**src/rtl/bounce_pkg.sv**
```systemverilog
// Shared types and constants for the switch-bounce emulator.
// The LFSR is a 16-bit Galois right-shift register with taps 16'hB400.
package bounce_pkg;

  localparam int unsigned LFSR_W = 16;
  localparam logic [LFSR_W-1:0] LFSR_POLY = 16'hB400;

  typedef enum logic [1:0] {
    IDLE,
    BOUNCE,
    SETTLE
  } state_e;

  function automatic logic [LFSR_W-1:0] lfsr_step(input logic [LFSR_W-1:0] cur);
    return (cur >> 1) ^ (cur[0] ? LFSR_POLY : '0);
  endfunction

endpackage

```
**src/rtl/lfsr16.sv**
```systemverilog
// Free-running 16-bit Galois LFSR that advances only when en is high.
// A zero seed would lock the register at zero, so it is replaced by 1.
module lfsr16
  import bounce_pkg::*;
#(
  parameter logic [LFSR_W-1:0] SEED = 16'hACE1
) (
  input  logic              GCLK,
  input  logic              rst_n,
  input  logic              en,
  output logic [LFSR_W-1:0] value
);

  localparam logic [LFSR_W-1:0] SEED_EFF = (SEED == '0) ? 16'h0001 : SEED;

  logic [LFSR_W-1:0] lfsr_q;
  logic [LFSR_W-1:0] lfsr_d;

  always_comb begin
    lfsr_d = lfsr_q;
    if (en) begin
      lfsr_d = lfsr_step(lfsr_q);
    end
  end

  always_ff @(posedge GCLK or negedge rst_n) begin
    if (!rst_n) begin
      lfsr_q <= SEED_EFF;
    end else begin
      lfsr_q <= lfsr_d;
    end
  end

  assign value = lfsr_q;

endmodule

```
**src/rtl/bounce_gen.sv**
```systemverilog
// Contact-bounce waveform generator: on req, emits a tick-paced pseudo-random
// burst on sw_out, then holds the latched target for a settle window and pulses done.
module bounce_gen
  import bounce_pkg::*;
#(
  parameter int unsigned       TICK_DIV     = 100000,
  parameter int unsigned       BOUNCE_TICKS = 8,
  parameter int unsigned       SETTLE_TICKS = 20,
  parameter logic [LFSR_W-1:0] SEED         = 16'hACE1
) (
  input  logic GCLK,
  input  logic rst_n,
  input  logic req,
  input  logic target,
  output logic sw_out,
  output logic busy,
  output logic done
);

  localparam int unsigned PW      = $clog2(TICK_DIV);
  localparam int unsigned CNT_MAX = (BOUNCE_TICKS > SETTLE_TICKS) ? BOUNCE_TICKS : SETTLE_TICKS;
  localparam int unsigned CW      = $clog2(CNT_MAX + 1);

  localparam logic [PW-1:0] PRESC_LAST = PW'(TICK_DIV - 1);
  localparam logic [CW-1:0] CNT_BOUNCE = CW'(BOUNCE_TICKS);
  localparam logic [CW-1:0] CNT_SETTLE = CW'(SETTLE_TICKS);
  localparam logic [CW-1:0] CNT_ONE    = CW'(1);

  state_e          state_q, state_d;
  logic [PW-1:0]   presc_q, presc_d;
  logic [CW-1:0]   cnt_q, cnt_d;
  logic            target_q, target_d;
  logic            sw_q, sw_d;
  logic            busy_q, busy_d;
  logic            done_q, done_d;

  logic              tick;
  logic              lfsr_en;
  logic [LFSR_W-1:0] lfsr_val;
  logic              unused_lfsr_hi;

  lfsr16 #(
    .SEED(SEED)
  ) u_lfsr (
    .GCLK  (GCLK),
    .rst_n (rst_n),
    .en    (lfsr_en),
    .value (lfsr_val)
  );

  // Only bit 0 feeds the waveform; the upper bits are pure LFSR state.
  assign unused_lfsr_hi = ^lfsr_val[LFSR_W-1:1];

  assign tick    = (presc_q == PRESC_LAST);
  assign lfsr_en = (state_q == BOUNCE) && tick;

  always_comb begin
    state_d  = state_q;
    presc_d  = presc_q;
    cnt_d    = cnt_q;
    target_d = target_q;
    sw_d     = sw_q;
    busy_d   = busy_q;
    done_d   = 1'b0;

    unique case (state_q)
      IDLE: begin
        if (req) begin
          target_d = target;
          presc_d  = '0;
          cnt_d    = CNT_BOUNCE;
          busy_d   = 1'b1;
          state_d  = BOUNCE;
        end
      end

      BOUNCE: begin
        if (tick) begin
          presc_d = '0;
          // The final bounce tick already lands on the clean level.
          if (cnt_q == CNT_ONE) begin
            sw_d    = target_q;
            cnt_d   = CNT_SETTLE;
            state_d = SETTLE;
          end else begin
            sw_d  = lfsr_val[0];
            cnt_d = cnt_q - CNT_ONE;
          end
        end else begin
          presc_d = presc_q + 1'b1;
        end
      end

      SETTLE: begin
        if (tick) begin
          presc_d = '0;
          if (cnt_q == CNT_ONE) begin
            cnt_d   = '0;
            done_d  = 1'b1;
            busy_d  = 1'b0;
            state_d = IDLE;
          end else begin
            cnt_d = cnt_q - CNT_ONE;
          end
        end else begin
          presc_d = presc_q + 1'b1;
        end
      end

      default: begin
        state_d = IDLE;
        busy_d  = 1'b0;
      end
    endcase
  end

  always_ff @(posedge GCLK or negedge rst_n) begin
    if (!rst_n) begin
      state_q  <= IDLE;
      presc_q  <= '0;
      cnt_q    <= '0;
      target_q <= 1'b0;
      sw_q     <= 1'b0;
      busy_q   <= 1'b0;
      done_q   <= 1'b0;
    end else begin
      state_q  <= state_d;
      presc_q  <= presc_d;
      cnt_q    <= cnt_d;
      target_q <= target_d;
      sw_q     <= sw_d;
      busy_q   <= busy_d;
      done_q   <= done_d;
    end
  end

  assign sw_out = sw_q;
  assign busy   = busy_q;
  assign done   = done_q;

endmodule

```
**config.mk**
```make
export PLATFORM = asap7
export DESIGN_NAME = bounce_gen
export DESIGN_NICKNAME = d
export VERILOG_FILES = /design/src/rtl/bounce_pkg.sv /design/src/rtl/lfsr16.sv /design/src/rtl/bounce_gen.sv
export SDC_FILE = /design/constraint.sdc
export NUM_CORES = 1
export LEC_CHECK = 0
export BUFFER_PORTS_ARGS = -buffer_cell BUFx2_ASAP7_75t_R
export CAP_MARGIN = 15
export CORE_ASPECT_RATIO = 1.1
export CORE_MARGIN = 1.5
export CORE_UTILIZATION = 50
export CORNER = BC
export CTS_CLUSTER_DIAMETER = 5
export CTS_CLUSTER_SIZE = 10
export DETAILED_ROUTE_END_ITERATION = 8
export GPL_ROUTABILITY_DRIVEN = 0
export HOLD_SLACK_MARGIN = 5.0
export PLACE_DENSITY_LB_ADDON = 0.15
export SLEW_MARGIN = 20
export SYNTH_ARGS = -nofsm -noshare
export SYNTH_HDL_FRONTEND = slang
export SYNTH_SLANG_ARGS = --single-unit
```
**constraint.sdc**
```tcl
# times in ps, capacitances in fF
create_clock -name GCLK -period 270 [get_ports GCLK]
set_clock_uncertainty 20 [all_clocks]
set_input_delay 27 -clock GCLK [delete_from_list [all_inputs] [get_ports GCLK]]
set_output_delay 27 -clock GCLK [all_outputs]
set_load 5 [all_outputs]
```
==> results of run 1 <==
cells by family (layout without fill, tap and decap cells):
| family | after synthesis | count (layout) |
|---|---|---|
| buffers and inverters | 34 | 50 |
| AND/OR/NAND/NOR | 90 | 90 |
| AO/OA/AOI/OAI | 55 | 55 |
| XOR/XNOR | 8 | 8 |
| other | 1 | 44 |
| flip-flops | 44 | 44 |
flip-flops by register name, summed over array words and instances (netlist names):
name and flops:
presc_q 17, u_lfsr.value 16, cnt_q 5, state_q 2
busy 1, done 1, sw_out 1, target_q 1
through the flow:
stage,utilization (%),area [um^2]
finish,59.4,39.2
global route,59.4,39.2
CTS,59.4,39.2
detailed placement,57.4,37.9
global placement,57.4,37.9
floorplan,-,36.2
cells in the mapped netlist, drive strengths merged:
cell type   n
OA21        8
AND3       11
AO21       19
XOR2        6
AOI21      14
INV        22
AO32        1
AOI22       1
AND2       23
BUF        12
NAND3       1
NOR2        3
OAI22       1
OR4         6
AO22        1
OAI21       8
XNOR2       2
AO221       1
NOR3        1
TIEHI       1
OA211       1
OR2         4
OR3        20
AND4        2
OR5         4
NAND2      15
DFFASRHQN  44
metal layers:
| layer | track usage [%] | vias up | routed length (um) |
|---|---|---|---|
| M2 | 12.5 | 1199 | 218 |
| M5 | 1.27 | 0 | 8 |
| M4 | 1.30 | 10 | 26 |
| M6 | 0 | 0 | 0 |
| M7 | 0 | - | 0 |
| M1 | - | 856 | - |
| M3 | 11.1 | 67 | 264 |
power groups by stage:
| stage | clock network, mW | registers (mW) | logic [mW] |
|---|---|---|---|
| after global placement | 0 | 0.236 | 0.106 |
| after floorplan | 0 | 0.231 | 0.0965 |
| after CTS | 0.140 | 0.231 | 0.112 |
| final | 0.137 | 0.231 | 0.112 |
| after detailed placement | 0 | 0.237 | 0.107 |
| after global routing | 0.148 | 0.234 | 0.119 |
worst max-delay path, cell delays in order (launching register included):
cell and delay, ps:
DFFASRHQNx1 60, OR4x1 31, OR3x2 31, OR4x2 50, AND2x2 25, AOI21x1 8
worst min path at each step:
stage                                            from                           to  slack, ps  cells after the start
final                                             req       state_q[0]$_DFFE_PN0P_          7                      4
after global routing                              req       state_q[0]$_DFFE_PN0P_          6                      4
after CTS                                         req       state_q[0]$_DFFE_PN0P_          6                      4
after detailed placement  u_lfsr.value[2]$_DFFE_PN0P_  u_lfsr.value[1]$_DFFE_PN0P_         19                      1
after global placement    u_lfsr.value[5]$_DFFE_PN1P_  u_lfsr.value[4]$_DFFE_PN0P_         18                      1
after floorplan                                 rst_n  u_lfsr.value[0]$_DFFE_PN1P_        -19                      0
area by class of cell:
cell class	instances	area, um^2	area share, %
flip-flops and latches	44	16.7	42.5
multi-input cells	153	15.5	39.6
tie cells	44	1.92	4.91
well taps	62	1.81	4.61
repair buffers	20	1.55	3.94
inverters	22	0.962	2.45
clock buffers	6	0.598	1.52
clock inverters	2	0.160	0.409
layout by cell type (no fill, tap or decap), types with 4 or more instances in the layout:
cell type / Yosys / layout
AO21x1: 19 / 19
AND2x2: 23 / 23
OA21x2: 8 / 8
OR5x1: 4 / 4
OAI21x1: 8 / 8
BUFx2: 7 / 19
XOR2x2: 6 / 6
AOI21x1: 14 / 14
AND3x1: 11 / 11
DFFASRHQNx1: 44 / 44
OR2x2: 4 / 4
OR3x1: 15 / 15
INVx1: 22 / 22
TIEHIx1: 1 / 44
BUFx3: 2 / 6
OR3x2: 4 / 4
NAND2x1: 15 / 15
timing repair:
action / 4_1_cts / 5_1_grt
gates resized for setup: 0 / 0
hold buffers: 8 / 0
endpoints found under the hold margin: 27 / 0
==> impl_results.md, run 1 <==
- Max Clock Freq: 4090 MHz
- CP max FO: 20
- Total track usage: approximately 5.4%
- Largest net degree at the start of global routing: 25
- Critical path launch point: presc_q[9]$_DFFE_PN0P_
- Share of layout cells above drive strength 1: 27.5%
- Post-DRT Antenna Nets: 0
- Largest family of logic cells by synthesized area: simple AND/OR/NAND/NOR gates
- Io pins: 7
- WP data required: 277 ps
- Worst hold path type: input port to flip-flop
- Final cell count without fillers: roughly 350
- NetSw: 0.173 mW
- Number of antenna diodes: 0
- Synthesized area: about 34 um^2
- R2r worst-path depth: 5
- Top cell type's share of synthesized area: about half
- Clock Power Share: 28.5%
- Combinational share of power: a little under a quarter
- Post-route worst setup slack: 25.7 ps
- Vias per cell: 6.04
- Unrepaired setup endpoints after global routing: false
- Synth Instances: between 200 and 250
- CP Data Arrival Time: ~250 ps
- Final count of hold timing violations: 0
- DRC violation count after routing: 0
- Slew @ Worst Pin: 83.7 ps
- Complex-gate fraction of the synthesized area: 17.0%
- Worst slack, placed: 34.6 ps
- CTS Buf Count: 5
- Status: finished clean
- Switch share: 36.1%
- Final wirelength: 519 um
- CTS Buffer Depth: 2
- R2R Path End: u_lfsr.value[0]$_DFFE_PN1P_
- Top cells by area, synth: DFFASRHQNx1, AND2x2, AO21x1
- Reg2reg setup slack: 26 ps
- Slew HR: between 70 and 80%
- Clock slew at reported path FFs: ~30 ps
- Cell internal pwr: 0.306 mW
- Root Buffer: BUFx2
- Total Nets Final: 294
- Worst Setup End Kind: flip-flop
- Worst setup SP type: flip-flop
- CTS tree: built
- Die ar.: ~130 um^2
- Final setup fails: 0
- Ys Warns: 1
- Filler Cells Inserted: 386
- Simple-Gate Fraction of Synth Area: 24.5%
- Period utilisation layout: 90.5%
- First-pass GRT wire length: 931 um
- Area grow syn2layout: 14.3%
- H-tree levels: 2
- Port-buffer cells: 6
- WL per Instance: between 1 and 1.5 um
- Adder-cell area share of the yosys netlist: 0%
- Chip width: 10.9 um
- Xor and xnor area share after synthesis: 3.74%
- Pwr dens: between 10000 and 15000 mW/mm^2
- Placed Instances: 337
- Vias in the first global route: 2055
- Later-pin clock latency in the skew report: 40 ps
- Initial core utilization: between 50% and 60%
- Fin Hold WS: 6.84 ps
- Worst VDD drop: ~3900 uV
- CP Class: flip-flop to flip-flop
- Post-detail-place hpwl: 376 um
- Yosys top cell by area: DFFASRHQNx1
- Core area: 66.0 um^2
- Netlist cell types: 33
- Post-synthesis sequential area ratio: 48.6%
- Synth Area per Inst: 0.148 um^2
- Final TNS setup: 0 ps
- Synthesized flop and latch total: 44
- Reg2Reg Launch Point: presc_q[9]$_DFFE_PN0P_
- Via count: 2132
- Clk sinks: 44
- Minimum clock period: 244 ps
- Post-CTS Setup Repair Bufs: 0
- Total gr overflow: 0
- Slew Viols, Final: 0
- DRT iter0 DRCs: 28
- Leakage: 19.1 nW
- DRT Pass-1 Iters: 3
- Seq pwr share: between 40% and 50%
- Tot Pwr: between 0.4 and 0.5 mW
- Max-cap viol count: 0
- Rows: 31
- Critical path endpoint: u_lfsr.value[0]$_DFFE_PN1P_
- Die Ht: 11.7 um
No activity file was read; power rests on OpenSTA's default activity.
==> inputs of run 2 (changes only) <==
CELL_PAD_IN_SITES_DETAIL_PLACEMENT = 0   (was unset)
CELL_PAD_IN_SITES_GLOBAL_PLACEMENT = 1   (was unset)
CTS_CLUSTER_DIAMETER = unset   (was 5)
SLEW_MARGIN = 0   (was 20)
==> run 2 against run 1 <==
Against the previous run:
- clock power is 17% lower
- clock-buffer cell count is 1 lower
- non-clock buffer count is 2 higher
==> impl_results.md, run 2 (same netlist as run 1, synthesis figures left out) <==
- Status: finished clean
- Vias in the first global route: 2001 (-2.6%)
- Worst hold path type: input port to flip-flop
- Slew @ Worst Pin: 75.0 ps (-8.69 ps)
- Hold Path Sink: state_q[0]$_DFFE_PN0P_
- Worst slack, placed: 32.8 ps (-1.83 ps)
- Rows: 31 (unchanged)
- Combinational share of power: 24.5% (+1.2 points)
- Minimum clock period: 244 ps (+0.116 ps)
- Slew Viols, Final: 0 (unchanged)
- Reg2reg setup slack: 26 ps (about the same)
- Later-pin clock latency in the skew report: 40 ps (about the same)
- Total track usage: 5.38% (-0.0061 points)
- Share of layout cells above drive strength 1: 28.0% (+0.49 points)
- Core area: 66.0 um^2 (unchanged)
- Pwr dens: 11700 mW/mm^2 (-4.5%)
- Final TNS setup: 0 ps (unchanged)
- Seq pwr share: 50.6% (+2.4 points)
- Io pins: 7 (unchanged)
- Worst VDD drop: 2630 uV (-33%)
- CP Class: flip-flop to flip-flop
- R2r worst-path depth: 5 (unchanged)
- Switch share: 38.1% (+2.0 points)
- Chip width: 10.9 um (unchanged)
- H-tree levels: 2 (unchanged)
- Post-detail-place hpwl: 366 um (-2.8%)
- Final count of hold timing violations: 0 (unchanged)
- Worst Setup End Kind: flip-flop
- Worst setup SP type: flip-flop
- CTS Buf Count: 5 (unchanged)
- CP Data Arrival Time: 252 ps (about the same)
- Max reg flops: 17 (unchanged)
- Clock slew at reported path FFs: 30 ps (about the same)
- Post-DRT Antenna Nets: 0 (unchanged)
- CP max FO: 20 (unchanged)
- DRC violation count after routing: 0 (unchanged)
- Max Clock Freq: 4090 MHz (about the same)
- Final setup fails: 0 (unchanged)
- Clock Power Share: 25.0% (-3.5 points)
- Port-buffer cells: 6 (unchanged)
- Vias per cell: 6.34 (+4.9%)
- DRT iter0 DRCs: 74 (+160%)
- Die ar.: 127 um^2 (unchanged)
- Root Buffer: BUFx2
- First-pass GRT wire length: 913 um (-1.9%)
- Hold Startpoint: req
- Reg2Reg Launch Point: presc_q[0]$_DFFE_PN0P_
- Number of antenna diodes: 0 (unchanged)
- Die Ht: 11.7 um (unchanged)
- WP data required: 278 ps (about the same)
- WL per Instance: 1.50 um (+1.9%)
- Unrepaired setup endpoints after global routing: false
- Max-cap viol count: 0 (unchanged)
- DRT Pass-1 Iters: 3 (unchanged)
- Cell internal pwr: 0.283 mW (-7.5%)
- CTS Buffer Depth: 2 (unchanged)
- Worst hold path depth: 4 (unchanged)
- Initial core utilization: 52.0% (unchanged)
- Period utilisation layout: 90.5% (about the same)
- NetSw: 0.175 mW (+0.74%)
- Biggest register: presc_q
- Clk sinks: 44 (unchanged)
- Area grow syn2layout: 14.2% (about the same)
- Total Nets Final: 296 (+0.68%)
- Leakage: 19.1 nW (about the same)
- Total gr overflow: 0 (unchanged)
- R2R Path End: u_lfsr.value[15]$_DFFE_PN1P_
- Most frequent cells in the layout: DFFASRHQNx1, TIEHIx1, AND2x2, INVx1, BUFx2
- Slew HR: 76.6% (+2.7 points)
- Fin Hold WS: 6.36 ps (-0.484 ps)
- Largest net degree at the start of global routing: 23 (-8.0%)
- CTS tree: built
- Post-route worst setup slack: 25.6 ps (-0.116 ps)
- Final wirelength: 532 um (+2.5%)
- Via count: 2250 (+5.5%)
run 2: cell count changes in the layout (fill, tap and decap cells not counted):
cell    change
BUFx3       +1
INVx3       +2
BUFx2       +1
INVx4       -1
BUFx12      -1
run 2: cell type report:
cell class,count,area [um^2]
inverters,22,0.962
clock inverters,3,0.219
repair buffers,22,1.71
multi-input cells,153,15.5
well taps,62,1.81
flip-flops and latches,44,16.7
tie cells,44,1.92
fillers,387,26.8
clock buffers,5,0.365
run 2: worst max path at each step:
stage | start | to | cells after the start
2_1_floorplan | presc_q[0]$_DFFE_PN0P_ | cnt_q[3]$_DFFE_PN0P_ | 6
3_3_place_gp | presc_q[9]$_DFFE_PN0P_ | u_lfsr.value[6]$_DFFE_PN1P_ | 5
3_5_place_dp | presc_q[9]$_DFFE_PN0P_ | u_lfsr.value[0]$_DFFE_PN1P_ | 5
6_report | presc_q[0]$_DFFE_PN0P_ | u_lfsr.value[15]$_DFFE_PN1P_ | 5
5_1_grt | presc_q[0]$_DFFE_PN0P_ | u_lfsr.value[6]$_DFFE_PN1P_ | 5
4_1_cts | presc_q[9]$_DFFE_PN0P_ | u_lfsr.value[6]$_DFFE_PN1P_ | 5
run 2: per-layer routing:
layer | vias to the layer above | wire [um] | global-route usage (%)
M5 | 0 | 9 | 1.40
M1 | 860 | - | -
M2 | 1282 | 221 | 12.9
M4 | 12 | 37 | 1.37
M7 | - | 0 | 0
M6 | 0 | 0 | 0
M3 | 96 | 262 | 10.5
run 2: worst max-delay path, stage by stage, from the launching register on:
cell,delay [ps]
DFFASRHQNx1,62
OR5x1,37
BUFx3,19
OR4x2,53
AND2x2,26
AOI21x1,8
run 2: repair_timing:
action / in CTS / in global routing
setup buffers: 0 / 0
hold buffers: 9 / 0
gates resized for setup: 0 / 0
endpoints found under the hold margin: 34 / 0
run 2: stage by stage:
stage	power [mW]	cell area [um^2]	instances	utilization, %
detailed placement	0.344	38.0	338	57.5
global placement	0.343	38.0	338	57.5
floorplan	0.327	36.2	275	-
CTS	0.461	39.2	355	59.4
finish	0.458	39.2	355	59.4
global route	0.478	39.2	355	59.4
run 2: power by group through the flow:
stage               combinational [mW]  sequential (mW)  clock, mW
finish                           0.112            0.232      0.114
global route                     0.119            0.235      0.123
detailed placement               0.107            0.237          0
global placement                 0.107            0.237          0
floorplan                       0.0965            0.231          0
CTS                              0.112            0.231      0.117
==> inputs of run 3 (changes only) <==
RECOVER_POWER = 100   (was unset)
==> run 3 against run 2 <==
Against the previous run:
- sequential share of layout area is 0.063 points higher
- design area shrank 0.15%
- via count about the same
- routed wire length is 0.19% lower
- critical endpoint unchanged
- utilization shrank 0.088 points
- clock-buffer cell count stayed put
- die area unchanged
- sequential cell count is the same
==> impl_results.md, run 3 (same netlist as run 1, synthesis figures left out) <==
- CTS tree: built
- Tot Pwr: 0.458 mW (about the same)
- Later-pin clock latency in the skew report: 41 ps (about the same)
- Hold buffers post-CTS: 9 (unchanged)
- Clock Power Share: 25.0% (about the same)
- CTS Buf Count: 5 (unchanged)
- PostCTS Resize Cnt: 0 (unchanged)
- Slew @ Worst Pin: 75.0 ps (+0.00555 ps)
- DRT Pass-1 Iters: 3 (unchanged)
- Slowest CP cell: DFFASRHQNx1
- Minimum clock period: 247 ps (+2.84 ps)
- Final setup fails: 0 (unchanged)
- Most frequent cells in the layout: DFFASRHQNx1, TIEHIx1, AND2x2, BUFx2, INVx1
- Reg area: 16.7 um^2 (unchanged)
- CP Data Arrival Time: 255 ps (+3 ps)
- Post-detail-place hpwl: 366 um (unchanged)
- Chip width: 10.9 um (unchanged)
- Pwr dens: 11700 mW/mm^2 (about the same)
- WL per Instance: 1.50 um (-0.19%)
- CTS Buffer Depth: 2 (unchanged)
- Io pins: 7 (unchanged)
- Slew HR: 76.6% (about the same)
- Final wirelength: 531 um (-0.19%)
- Clk sinks: 44 (unchanged)
- Max-cap viol count: 0 (unchanged)
- Period utilisation layout: 91.6% (+1.1 points)
- Biggest register: presc_q
- Final count of hold timing violations: 0 (unchanged)
- Worst path cell trace: OR5x1 > BUFx2 > OR4x2 > AND2x2 > AOI21x1
- Total track usage: 5.38% (unchanged)
- Post-DRT Antenna Nets: 0 (unchanged)
- Share of layout cells above drive strength 1: 27.6% (-0.34 points)
- H-tree levels: 2 (unchanged)
- Reg2reg setup slack: 23 ps (-3 ps)
- Worst Setup End Kind: flip-flop
- Max reg flops: 17 (unchanged)
- Worst path max stage delay: 62 ps (about the same)
- Buffers & Inverters on Critical Path: 1 (unchanged)
- Crit-path leading delay family: simple AND/OR/NAND/NOR gates
- Die Ht: 11.7 um (unchanged)
- NetSw: 0.175 mW (about the same)
- Clock slew at reported path FFs: 30 ps (about the same)
- Area grow syn2layout: 14.1%
- Via count: 2252 (+0.089%)
- Number of antenna diodes: 0 (unchanged)
- Root Buffer: BUFx2
- Slew Viols, Final: 0 (unchanged)
- Total gr overflow: 0 (unchanged)
- Switch share: 38.2% (+0.060 points)
- Worst hold path type: input port to flip-flop
- Die ar.: 127 um^2 (unchanged)
- Worst setup SP type: flip-flop
- Multi-input combinational cell area: 15.5 um^2 (about the same)
- WP data required: 278 ps (about the same)
- Core area: 66.0 um^2 (unchanged)
- First-pass GRT wire length: 913 um (unchanged)
- Vias in the first global route: 2001 (unchanged)
- Worst VDD drop: 2630 uV (about the same)
- CP Class: flip-flop to flip-flop
- Combinational share of power: 24.4% (about the same)
- Post-CTS Setup Repair Bufs: 0 (unchanged)
- CP max FO: 20 (unchanged)
- Largest net degree at the start of global routing: 23 (unchanged)
- Cell internal pwr: 0.283 mW (-0.17%)
- Initial core utilization: 52.0% (unchanged)
- DRT iter0 DRCs: 74 (unchanged)
- Seq pwr share: 50.6% (about the same)
- Max Clock Freq: 4040 MHz (-1.2%)
- Final TNS setup: 0 ps (unchanged)
- Vias per cell: 6.34 (about the same)
- Filler Cells Inserted: 389 (+0.52%)
- Leakage: 18.9 nW (-0.77%)
- Rows: 31 (unchanged)
- Total Nets Final: 296 (unchanged)
- Status: finished clean
- Unrepaired setup endpoints after global routing: false
- DRC violation count after routing: 0 (unchanged)
- Port-buffer cells: 6 (unchanged)
run 3: changes by cell type in the layout (fill, tap and decap cells not counted):
cell,delta
OR3x2,-1
BUFx3,-3
BUFx2,+3
OR3x1,+1
run 3: path summary, 6_finish.rpt:
check | start | to | cells after the start
worst min register to register | u_lfsr.value[3]$_DFFE_PN0P_ | u_lfsr.value[2]$_DFFE_PN0P_ | 1
worst max-delay path | presc_q[0]$_DFFE_PN0P_ | u_lfsr.value[15]$_DFFE_PN1P_ | 5
worst min-delay path | req | state_q[0]$_DFFE_PN0P_ | 4
max in group asynchronous | rst_n | state_q[1]$_DFFE_PN0P_ | 5
worst max register to register | presc_q[0]$_DFFE_PN0P_ | u_lfsr.value[15]$_DFFE_PN1P_ | 5
min in group asynchronous | rst_n | cnt_q[1]$_DFFE_PN0P_ | 5
run 3: layout make-up:
type	count	area share, %
Clock inverter	3	0.559
Tie cell	44	4.92
Sequential cell	44	42.6
Tap cell	62	4.62
Multi-Input combinational cell	153	39.6
Clock buffer	5	0.931
Timing Repair Buffer	22	4.25
Inverter	22	2.46
run 3: worst min-delay path, delay by kind of cell:
| family | cells | cell delay (ps) |
|---|---|---|
| and+or+nand+nor | 1 | 16 |
| buffers and inverters | 2 | 24 |
| AOI/OAI and AO/OA | 1 | 14 |
run 3: stage by stage:
stage          util, %  setup WS, ps  hold slack (ps)  cell area, um^2  std cells
4_1_cts           59.4          26.4             5.62             39.2        355
2_1_floorplan        -          30.1            -18.8             36.2        275
6_report          59.3          22.7             6.35             39.1        355
3_5_place_dp      57.5          32.8             18.5             38.0        338
3_3_place_gp      57.5          32.5             17.9             38.0        338
5_1_grt           59.3          16.1             6.12             39.1        355
run 3: metal layers:
layer	track usage, %	wire length [um]	vias up
M4	1.37	37	12
M2	12.9	221	1284
M6	0	0	0
M7	0	0	-
M3	10.5	262	96
M5	1.40	9	0
M1	-	-	860
run 3: power by group through the flow:
stage               sequential [mW]  combinational (mW)  clock, mW
finish                        0.232               0.112      0.115
global route                  0.235               0.119      0.123
floorplan                     0.231              0.0965          0
detailed placement            0.237               0.107          0
CTS                           0.231               0.112      0.117
global placement              0.237               0.107          0
